===== src/rtl/m_ext_seq.sv =====
// Sequential RV M-extension unit: shared shift/add-subtract datapath,
// XLEN iterations per op, valid/ready on both sides.
module m_ext_seq #(
    parameter int XLEN = 32
) (
    input  logic            clk,
    input  logic            rst,
    input  logic            in_valid,
    output logic            in_ready,
    input  logic [2:0]      funct3,
    input  logic [XLEN-1:0] a,
    input  logic [XLEN-1:0] b,
    input  logic            flush,
    output logic            out_valid,
    input  logic            out_ready,
    output logic [XLEN-1:0] res,
    output logic [XLEN-1:0] hi,
    output logic [XLEN-1:0] lo
);
    localparam int CNT_W = $clog2(XLEN) + 1;
    localparam logic [XLEN-1:0] SMIN = {1'b1, {(XLEN-1){1'b0}}};
    localparam logic [CNT_W-1:0] CNT_LAST = CNT_W'(XLEN - 1);

    typedef enum logic [1:0] {IDLE, CALC, FIX, DONE} state_e;

    state_e           state_q, state_d;
    logic [CNT_W-1:0] cnt_q, cnt_d;
    logic [2:0]       f3_q, f3_d;
    logic [XLEN-1:0]  hi_q, hi_d;
    logic [XLEN-1:0]  lo_q, lo_d;
    logic [XLEN-1:0]  dv_q, dv_d;
    logic             neg_lo_q, neg_lo_d;
    logic             neg_hi_q, neg_hi_d;

    logic            is_div, sgn_a_en, sgn_b_en, neg_a, neg_b;
    logic            div_zero, div_ovf;
    logic [XLEN-1:0] mag_a, mag_b;

    assign is_div   = funct3[2];
    assign sgn_a_en = is_div ? ~funct3[0] : (funct3[1:0] != 2'b11);
    assign sgn_b_en = is_div ? ~funct3[0] : ~funct3[1];
    assign neg_a    = sgn_a_en & a[XLEN-1];
    assign neg_b    = sgn_b_en & b[XLEN-1];
    assign mag_a    = neg_a ? -a : a;
    assign mag_b    = neg_b ? -b : b;
    assign div_zero = is_div & (b == '0);
    assign div_ovf  = is_div & ~funct3[0] & (a == SMIN) & (b == '1);

    // One adder serves both: mul adds the multiplicand, div subtracts the divisor.
    logic [XLEN:0]     add_x, add_y, sum;
    logic [2*XLEN-1:0] prod_n;
    logic [XLEN-1:0]   hi_n;

    assign add_x  = f3_q[2] ? {hi_q, lo_q[XLEN-1]} : {1'b0, hi_q};
    assign add_y  = f3_q[2] ? ~{1'b0, dv_q}
                            : (lo_q[0] ? {1'b0, dv_q} : '0);
    assign sum    = add_x + add_y + {{XLEN{1'b0}}, f3_q[2]};
    assign prod_n = -{hi_q, lo_q};
    assign hi_n   = -hi_q;

    always_comb begin
        state_d  = state_q;
        cnt_d    = cnt_q;
        f3_d     = f3_q;
        hi_d     = hi_q;
        lo_d     = lo_q;
        dv_d     = dv_q;
        neg_lo_d = neg_lo_q;
        neg_hi_d = neg_hi_q;
        unique case (state_q)
            IDLE: begin
                if (in_valid) begin
                    f3_d     = funct3;
                    cnt_d    = '0;
                    neg_lo_d = neg_a ^ neg_b;
                    neg_hi_d = is_div ? neg_a : (neg_a ^ neg_b);
                    hi_d     = '0;
                    if (div_zero) begin
                        hi_d    = a;
                        lo_d    = '1;
                        state_d = DONE;
                    end else if (div_ovf) begin
                        lo_d    = a;
                        state_d = DONE;
                    end else if (is_div) begin
                        lo_d    = mag_a;
                        dv_d    = mag_b;
                        state_d = CALC;
                    end else begin
                        lo_d    = mag_b;
                        dv_d    = mag_a;
                        state_d = CALC;
                    end
                end
            end
            CALC: begin
                if (f3_q[2]) begin
                    hi_d = sum[XLEN] ? add_x[XLEN-1:0] : sum[XLEN-1:0];
                    lo_d = {lo_q[XLEN-2:0], ~sum[XLEN]};
                end else begin
                    hi_d = sum[XLEN:1];
                    lo_d = {sum[0], lo_q[XLEN-1:1]};
                end
                if (cnt_q == CNT_LAST) begin
                    cnt_d   = '0;
                    state_d = FIX;
                end else begin
                    cnt_d = cnt_q + 1'b1;
                end
            end
            FIX: begin
                if (!f3_q[2]) begin
                    if (neg_lo_q) {hi_d, lo_d} = prod_n;
                end else begin
                    if (neg_lo_q) lo_d = prod_n[XLEN-1:0];
                    if (neg_hi_q) hi_d = hi_n;
                end
                state_d = DONE;
            end
            DONE: begin
                if (out_ready) state_d = IDLE;
            end
            default: state_d = IDLE;
        endcase
        if (flush && state_q != IDLE) begin
            state_d = IDLE;
            cnt_d   = '0;
        end
    end

    always_ff @(posedge clk or posedge rst) begin
        if (rst) begin
            state_q  <= IDLE;
            cnt_q    <= '0;
            f3_q     <= '0;
            hi_q     <= '0;
            lo_q     <= '0;
            dv_q     <= '0;
            neg_lo_q <= 1'b0;
            neg_hi_q <= 1'b0;
        end else begin
            state_q  <= state_d;
            cnt_q    <= cnt_d;
            f3_q     <= f3_d;
            hi_q     <= hi_d;
            lo_q     <= lo_d;
            dv_q     <= dv_d;
            neg_lo_q <= neg_lo_d;
            neg_hi_q <= neg_hi_d;
        end
    end

    // Partial sums stay internal; outputs only show a finished result.
    assign in_ready  = (state_q == IDLE);
    assign out_valid = (state_q == DONE);
    assign hi        = out_valid ? hi_q : '0;
    assign lo        = out_valid ? lo_q : '0;
    assign res       = (f3_q == 3'b000 || f3_q[2:1] == 2'b10) ? lo : hi;

endmodule


===== config.mk =====
export PLATFORM = asap7
export DESIGN_NAME = m_ext_seq
export DESIGN_NICKNAME = d
export VERILOG_FILES = /design/src/rtl/m_ext_seq.sv
export SDC_FILE = /design/constraint.sdc
export NUM_CORES = 1
export LEC_CHECK = 0
export BUFFER_PORTS_ARGS = -buffer_cell BUFx3_ASAP7_75t_R
export CAP_MARGIN = 40
export CORE_AREA = 2 2 21.9 22.1
export CORNER = BC
export CTS_BUF_LIST = BUFx4_ASAP7_75t_R BUFx8_ASAP7_75t_R
export CTS_CLUSTER_SIZE = 20
export DETAILED_ROUTE_END_ITERATION = 16
export DIE_AREA = 0 0 23.9 24.1
export GPL_TIMING_DRIVEN = 0
export PLACE_DENSITY = 0.89
export SYNTH_ARGS = -nofsm -noshare
export SYNTH_HDL_FRONTEND = slang
export SYNTH_SLANG_ARGS = --single-unit

===== constraint.sdc =====
# times in ps, capacitances in fF
create_clock -name clk -period 980 [get_ports clk]
set_clock_uncertainty 15 [all_clocks]
set_input_delay 245 -clock clk [delete_from_list [all_inputs] [get_ports clk]]
set_output_delay 245 -clock clk [all_outputs]
set_load 2 [all_outputs]

* Word level (Yosys, flattened, before mapping)
Cells that the tools add are included.
** Word-level totals
- Input port bits :: 72
- Output and inout bits :: 98
- Flip-flop bits (word level) :: 109
- Logic and storage cells :: 95
** Operators by class
- Reductions and logical operators :: 14
- Bitwise operators :: 13
- Muxes and demuxes :: 38
- Eq/ne operators :: 15
- $add $sub $neg :: 7
** Operators by type and width (number)
- 2-to-1 mux 32 bit :: 20
- case mux 32 bit (3 select lines) :: 2
- negation 32 bit :: 3
- 2-to-1 mux 33 bit :: 2
- == test 32 bit, second input constant :: 2
- negation 64 bit :: 1
- adder 33 x 1 -> 33 bit :: 1
- adder 33 bit :: 1
- NOT 32 -> 33 bit :: 1
- logical NOT 32 bit :: 1
- 2-to-1 mux 6 bit :: 3
- 2-to-1 mux 2 bit :: 6
- case mux 6 bit (2 select lines) :: 1
- inequality test 3 bit, second input constant :: 3
- case mux 2 bit (4 select lines) :: 1
- AND reduction 4 bit :: 2
- adder 6 x 1 -> 6 bit, second input constant :: 1
- AND 1 bit :: 6
- == test 2 bit, second input constant :: 3
- == test 6 x 5 -> 1 bit, second input constant :: 1
- inequality test 2 bit, second input constant :: 3
- AND reduction 3 bit :: 2
- nonzero test 3 bit :: 2
- NOT 1 bit :: 5
- other kinds (11) :: 14

* Depth between registers and ports, before layout
- Depth after elaboration :: 9
- Mapped depth :: 24
- Depth with buffers taken out :: 17

* Worst setup path after synthesis
No wires, ideal clock.
- Path kind :: register -> register
- Start point :: reg f3_q[2]
- End point :: reg hi_q[29]
- Path buffers :: 9
- Clock period less this slack :: 604.1 ps
- Arrival time :: 573.8 ps
- Setup slack :: 375.9 ps
- Cell stages (with the launch flop) :: 25
- Path through :: DFFASRHQNx1 BUFx3 BUFx2 BUFx2 BUFx2 BUFx2 BUFx2 BUFx2 BUFx2 NAND2x1 OA21x2 FAx1 INVx1 FAx1 INVx1 OA21x2 OA21x2 AO21x1 AOI211x1 OA211x2 XOR2x2 AND2x4 BUFx6f AO222x2 OAI21x1
** On the way
- Longest elaborated chain between the ends :: 6
- Elaborated cells between the ends (all ways) :: 11
** Ends and longest elaborated chain
- from (decl) :: RTL line 28 : logic [2:0] f3_q, f3_d;
- from (signal assigned) :: RTL line 135 : f3_q <= '0;
- from (signal assigned) :: RTL line 144 : f3_q <= f3_d;
- 2-to-1 mux 33 bit (on tied branches) :: RTL line 54, 55
- adder 33 bit :: RTL line 57 : assign sum = add_x + add_y + {{XLEN{1'b0}}, f3_q[2]};
- adder 33 x 1 -> 33 bit :: RTL line 57
- 2-to-1 mux 32 bit :: RTL line 98 : hi_d = sum[XLEN] ? add_x[XLEN-1:0] : sum[XLEN-1:0];
- 2-to-1 mux 32 bit :: RTL line 97 : if (f3_q[2]) begin
- case mux 32 bit (3 select lines) :: RTL line 70 : unique case (state_q)
- to (signal assigned) :: RTL line 145 : hi_q <= hi_d;
- to (decl) :: RTL line 29 : logic [XLEN-1:0] hi_q, hi_d;
Parallel ways exist; a longest one is shown, timed or not.
A chain may end at the register's enable or synchronous reset.

* Final worst setup path
Ends and elaborated chain as after synthesis.

==> impl_metrics.yaml <==
grt:
  first_pass_grt_wire_length_um: 11300
  overall_routing_resource_usage_pct: 15.9
  largest_net_degree_at_the_start_of_global_routing: 32
  first_global_vias: 19347
  overflow: 0
cts:
  insertion_delay_of_the_later_clocked_pin_in_the_worst_skew_pair_ps: 56
  clock_sink_count: 109
  ctsHtreeMaxLevel: 3
  clkTransAtPathRegs_ps: 25
  tritoncts: "done"
  cts_buffer_depth: 2
  cts_hold_repair.buffers: 0
  tritoncts.num_buffers: 9
  gates_resized_cts_repair: 0
  cts_setup_buffers: 0
  cts-root-buf: "BUFx4_ASAP7_75t_R"
yosys:
  synth_common_cells: "AO21x1_ASAP7_75t_R (181), AND2x2_ASAP7_75t_R (173), BUFx2_ASAP7_75t_R (170), NAND2x1_ASAP7_75t_R (161), XNOR2x2_ASAP7_75t_R (147)"
  seq_area_frac_synth_pct: 17.3
  synth_area_um2: 238
  synth_largest_area_cell: "DFFASRHQNx1_ASAP7_75t_R"
  synth_top_flop_cell: "DFFASRHQNx1_ASAP7_75t_R"
  synth.ff_latch_count: 109
  library_cell_with_the_highest_instance_count_after_synthesis: "AO21x1_ASAP7_75t_R"
  synth_cell_types: 48
  synthCells: 2026
  post-synth-top-area-fraction_pct: 17.3
  top_cells_by_area_in_the_synthesized_netlist: "DFFASRHQNx1_ASAP7_75t_R (17%), XNOR2x2_ASAP7_75t_R (9.9%), AO21x1_ASAP7_75t_R (6.6%), AND2x2_ASAP7_75t_R (6.3%), NAND2x1_ASAP7_75t_R (5.9%)"
  synthesis.yosys.warnings: 1
  ys_async_sr_fraction_pct: 100
  synthesis.area_per_instance_um2: 0.118
worst_setup_path:
  setup.worst_path.end: "hi_q[29]"
  worst_setup_path_end_kind: "flop"
  worstPathArrival_ps: 773
  start_kind: "flop"
  timing.reg2reg.setup_slack_ps: 233
  cp_slowest_cell: "DFFASRHQNx1_ASAP7_75t_R"
  worstPathCellList: "BUFx3 -> BUFx2 -> BUFx2 -> BUFx2 -> BUFx2 -> BUFx2 -> BUFx2 -> BUFx2 -> NAND2x1 -> OA21x2 -> FAx1 -> INVx1 -> FAx1 -> INVx1 -> OA21x2 -> OA21x2 -> AO21x1 -> AOI211x1 -> OA211x2 -> XOR2x2 -> AND2x4 -> BUFx6f -> AO222x2 -> OAI21x1"
  crit_path_max_incr_delay_ps: 52
  cp_num_cells: 24
  maximum_fanout_along_the_worst_path: 10
  reg2reg_depth: 24
  worstPathRequired_ps: 1006
  worst-path-buf-inv: 11
  worstSetupStartpoint: "f3_q[2]"
  setup.worst_path.class: "reg -> reg"
  crit_reg_reg_endpoint: "hi_q[29]"
  worst_path_most_repeated_cell: "BUFx2_ASAP7_75t_R"
  r2r_start: "f3_q[2]"
  top_delay_family_on_crit_path: "buffers and inverters"
finish:
  area_delta_synth_final_pct: 10.9
  antenna_cells_inserted: 0
  layoutNonFillerInstCount: 2465
  num-nets-final: 2388
  drive_gt1_share_pct: 44.2
  fillers: 2009
timing:
  unrepaired_setup_endpoints_after_global_routing: "no"
  timing_worst_slew_pin_value_ps: 122
  hold_viol: 0
  post-route-min-period_ps: 747
  report.final.slew_viol_count: 0
  fin_tns_setup_ps: 0
  final_min_period_over_clock_period_pct: 76.2
  max-slew-margin-rel_pct: 62.0
  max_freq_ghz: 1.34
  final-setup-viol-count: 0
power_and_ir_drop:
  clkPwrFrac_pct: 2.7
  pwr-share-comb_pct: 86.1
  pwr_density_cell_mw_per_mm2: 12400
  power_leakage_nw: 164
  internal_power_w: 0.00164
  p_switching_w: 0.00164
  ir_drop_mv: 3.20
  switching_share_pct: 50.0
  share_seq_of_total_power_pct: 11.2
place:
  port-buffer-count: 166
  post-place-cells: 2449
  post-dp-hpwl_um: 6570
  final_weighted_congestion_in_routability_driven_placement: 0.695
detailed_routing:
  wirelength_m2_um: 2030
  antenna_left: 0
  route.detailed.wl_per_inst_um: 3.22
  drc_errors: 0
  drt_iter0_markers: 749
  routed_wirelength_um: 7930
  via_count: 22388
  m3RoutedLength_um: 3750
  m4_wirelength_um: 1480
  detail_route.first_pass.iterations: 5
  vias_per_cell: 9.08
floorplanning:
  start_util_pct: 61.1
  floorplan.die.width_um: 23.9
  fp.dieH_um: 24.1
  core-area_um2: 391
  std_cell_rows: 73
  boundaryPins: 170
  die-area_um2: 576
min_path:
  worstHoldPathType: "reg -> reg"
  worstHoldStart: "cnt_q[5]"
flow_run:
  max_cap_violations: 0
run_status:
  outcome: "completed"
-- metrics by stage --
step	total power [W]	instance area [um2]	setup slack, ps	hold WS, ps	util, %
floorplan	0.00271	243	376	23.6	-
global placement	0.00309	262	262	24.9	67.1
detailed placement	0.00313	263	256	25.4	67.3
CTS	0.00322	264	254	26.1	67.7
global route	0.00334	264	228	27.6	67.7
finish	0.00328	264	233	26.2	67.7
-- sequential cells by signal (all words and copies together) (netlist names) --
signal,cells
state_q,2
neg_hi_q,1
lo_q,32
neg_lo_q,1
hi_q,32
cnt_q,6
f3_q,3
dv_q,32
-- layer usage --
| layer | global-route usage, % | share of wire, % |
|---|---|---|
| M7 | 0 | 0 |
| M6 | 0 | 0.28 |
| M5 | 7.61 | 8.2 |
| M4 | 6.18 | 19 |
| M3 | 32.0 | 47 |
| M2 | 31.9 | 26 |
-- layout make-up --
class	instances	area [um2]	share of cell area [%]
sequential	109	41.3	15.6
multi-input combinational	1592	177	66.8
tap	146	4.26	1.61
buffer	189	14.5	5.47
clock buffer	10	1.02	0.386
tie	109	4.77	1.80
inverter	135	5.93	2.24
clock inverter	6	0.452	0.171
timing repair buffer	169	15.5	5.86
-- cells in the final DEF (no fill, tap or decap), drive strengths merged, types with 7 or more instances in the layout --
cell,instances
BUF,368
AO21,181
AND2,175
NAND2,161
XNOR2,147
INV,141
OA21,124
NOR2,110
DFFASRHQN,109
TIEHI,109
OR3,84
OA211,66
AND3,64
AO221,58
AO32,39
AOI21,36
OR2,34
XOR2,33
OR4,31
OAI21,31
AND4,31
MAJ,29
NOR3,25
AOI22,24
OA22,19
AO22,16
AOI211,13
AND5,13
AOI221,12
OAI22,7
-- worst min-delay path by stage --
stage	endpoint	slack [ps]	cells after the start
after floorplan	cnt_q[5]	24	1
after global placement	cnt_q[5]	25	1
after detailed placement	cnt_q[5]	25	1
after CTS	cnt_q[5]	26	1
after global routing	cnt_q[2]	28	1
final	cnt_q[5]	26	1
-- power by group through the flow --
| stage | combinational (W) | sequential, W | clock (W) |
|---|---|---|---|
| after detailed placement | 0.00275 | 0.000371 | 0 |
| after CTS | 0.00276 | 0.000365 | 0.0000873 |
| after floorplan | 0.00234 | 0.000363 | 0 |
| after global placement | 0.00272 | 0.000371 | 0 |
| final | 0.00282 | 0.000368 | 0.0000889 |
| after global routing | 0.00288 | 0.000371 | 0.0000921 |
-- logic make-up (layout without fill, tap and decap cells) --
logic type,after synthesis,after routing,share of synthesized area [%]
xor gates and xnor gates,180,180,12.1
DFF,109,109,17.3
buffers and inverters,324,509,8.55
and+or+nand+nor,738,738,28.9
adders and majority gates,31,31,1.77
other,1,109,0.0183
AOI/OAI and AO/OA,643,643,31.3
No activity file was read; power rests on OpenSTA's default activity.
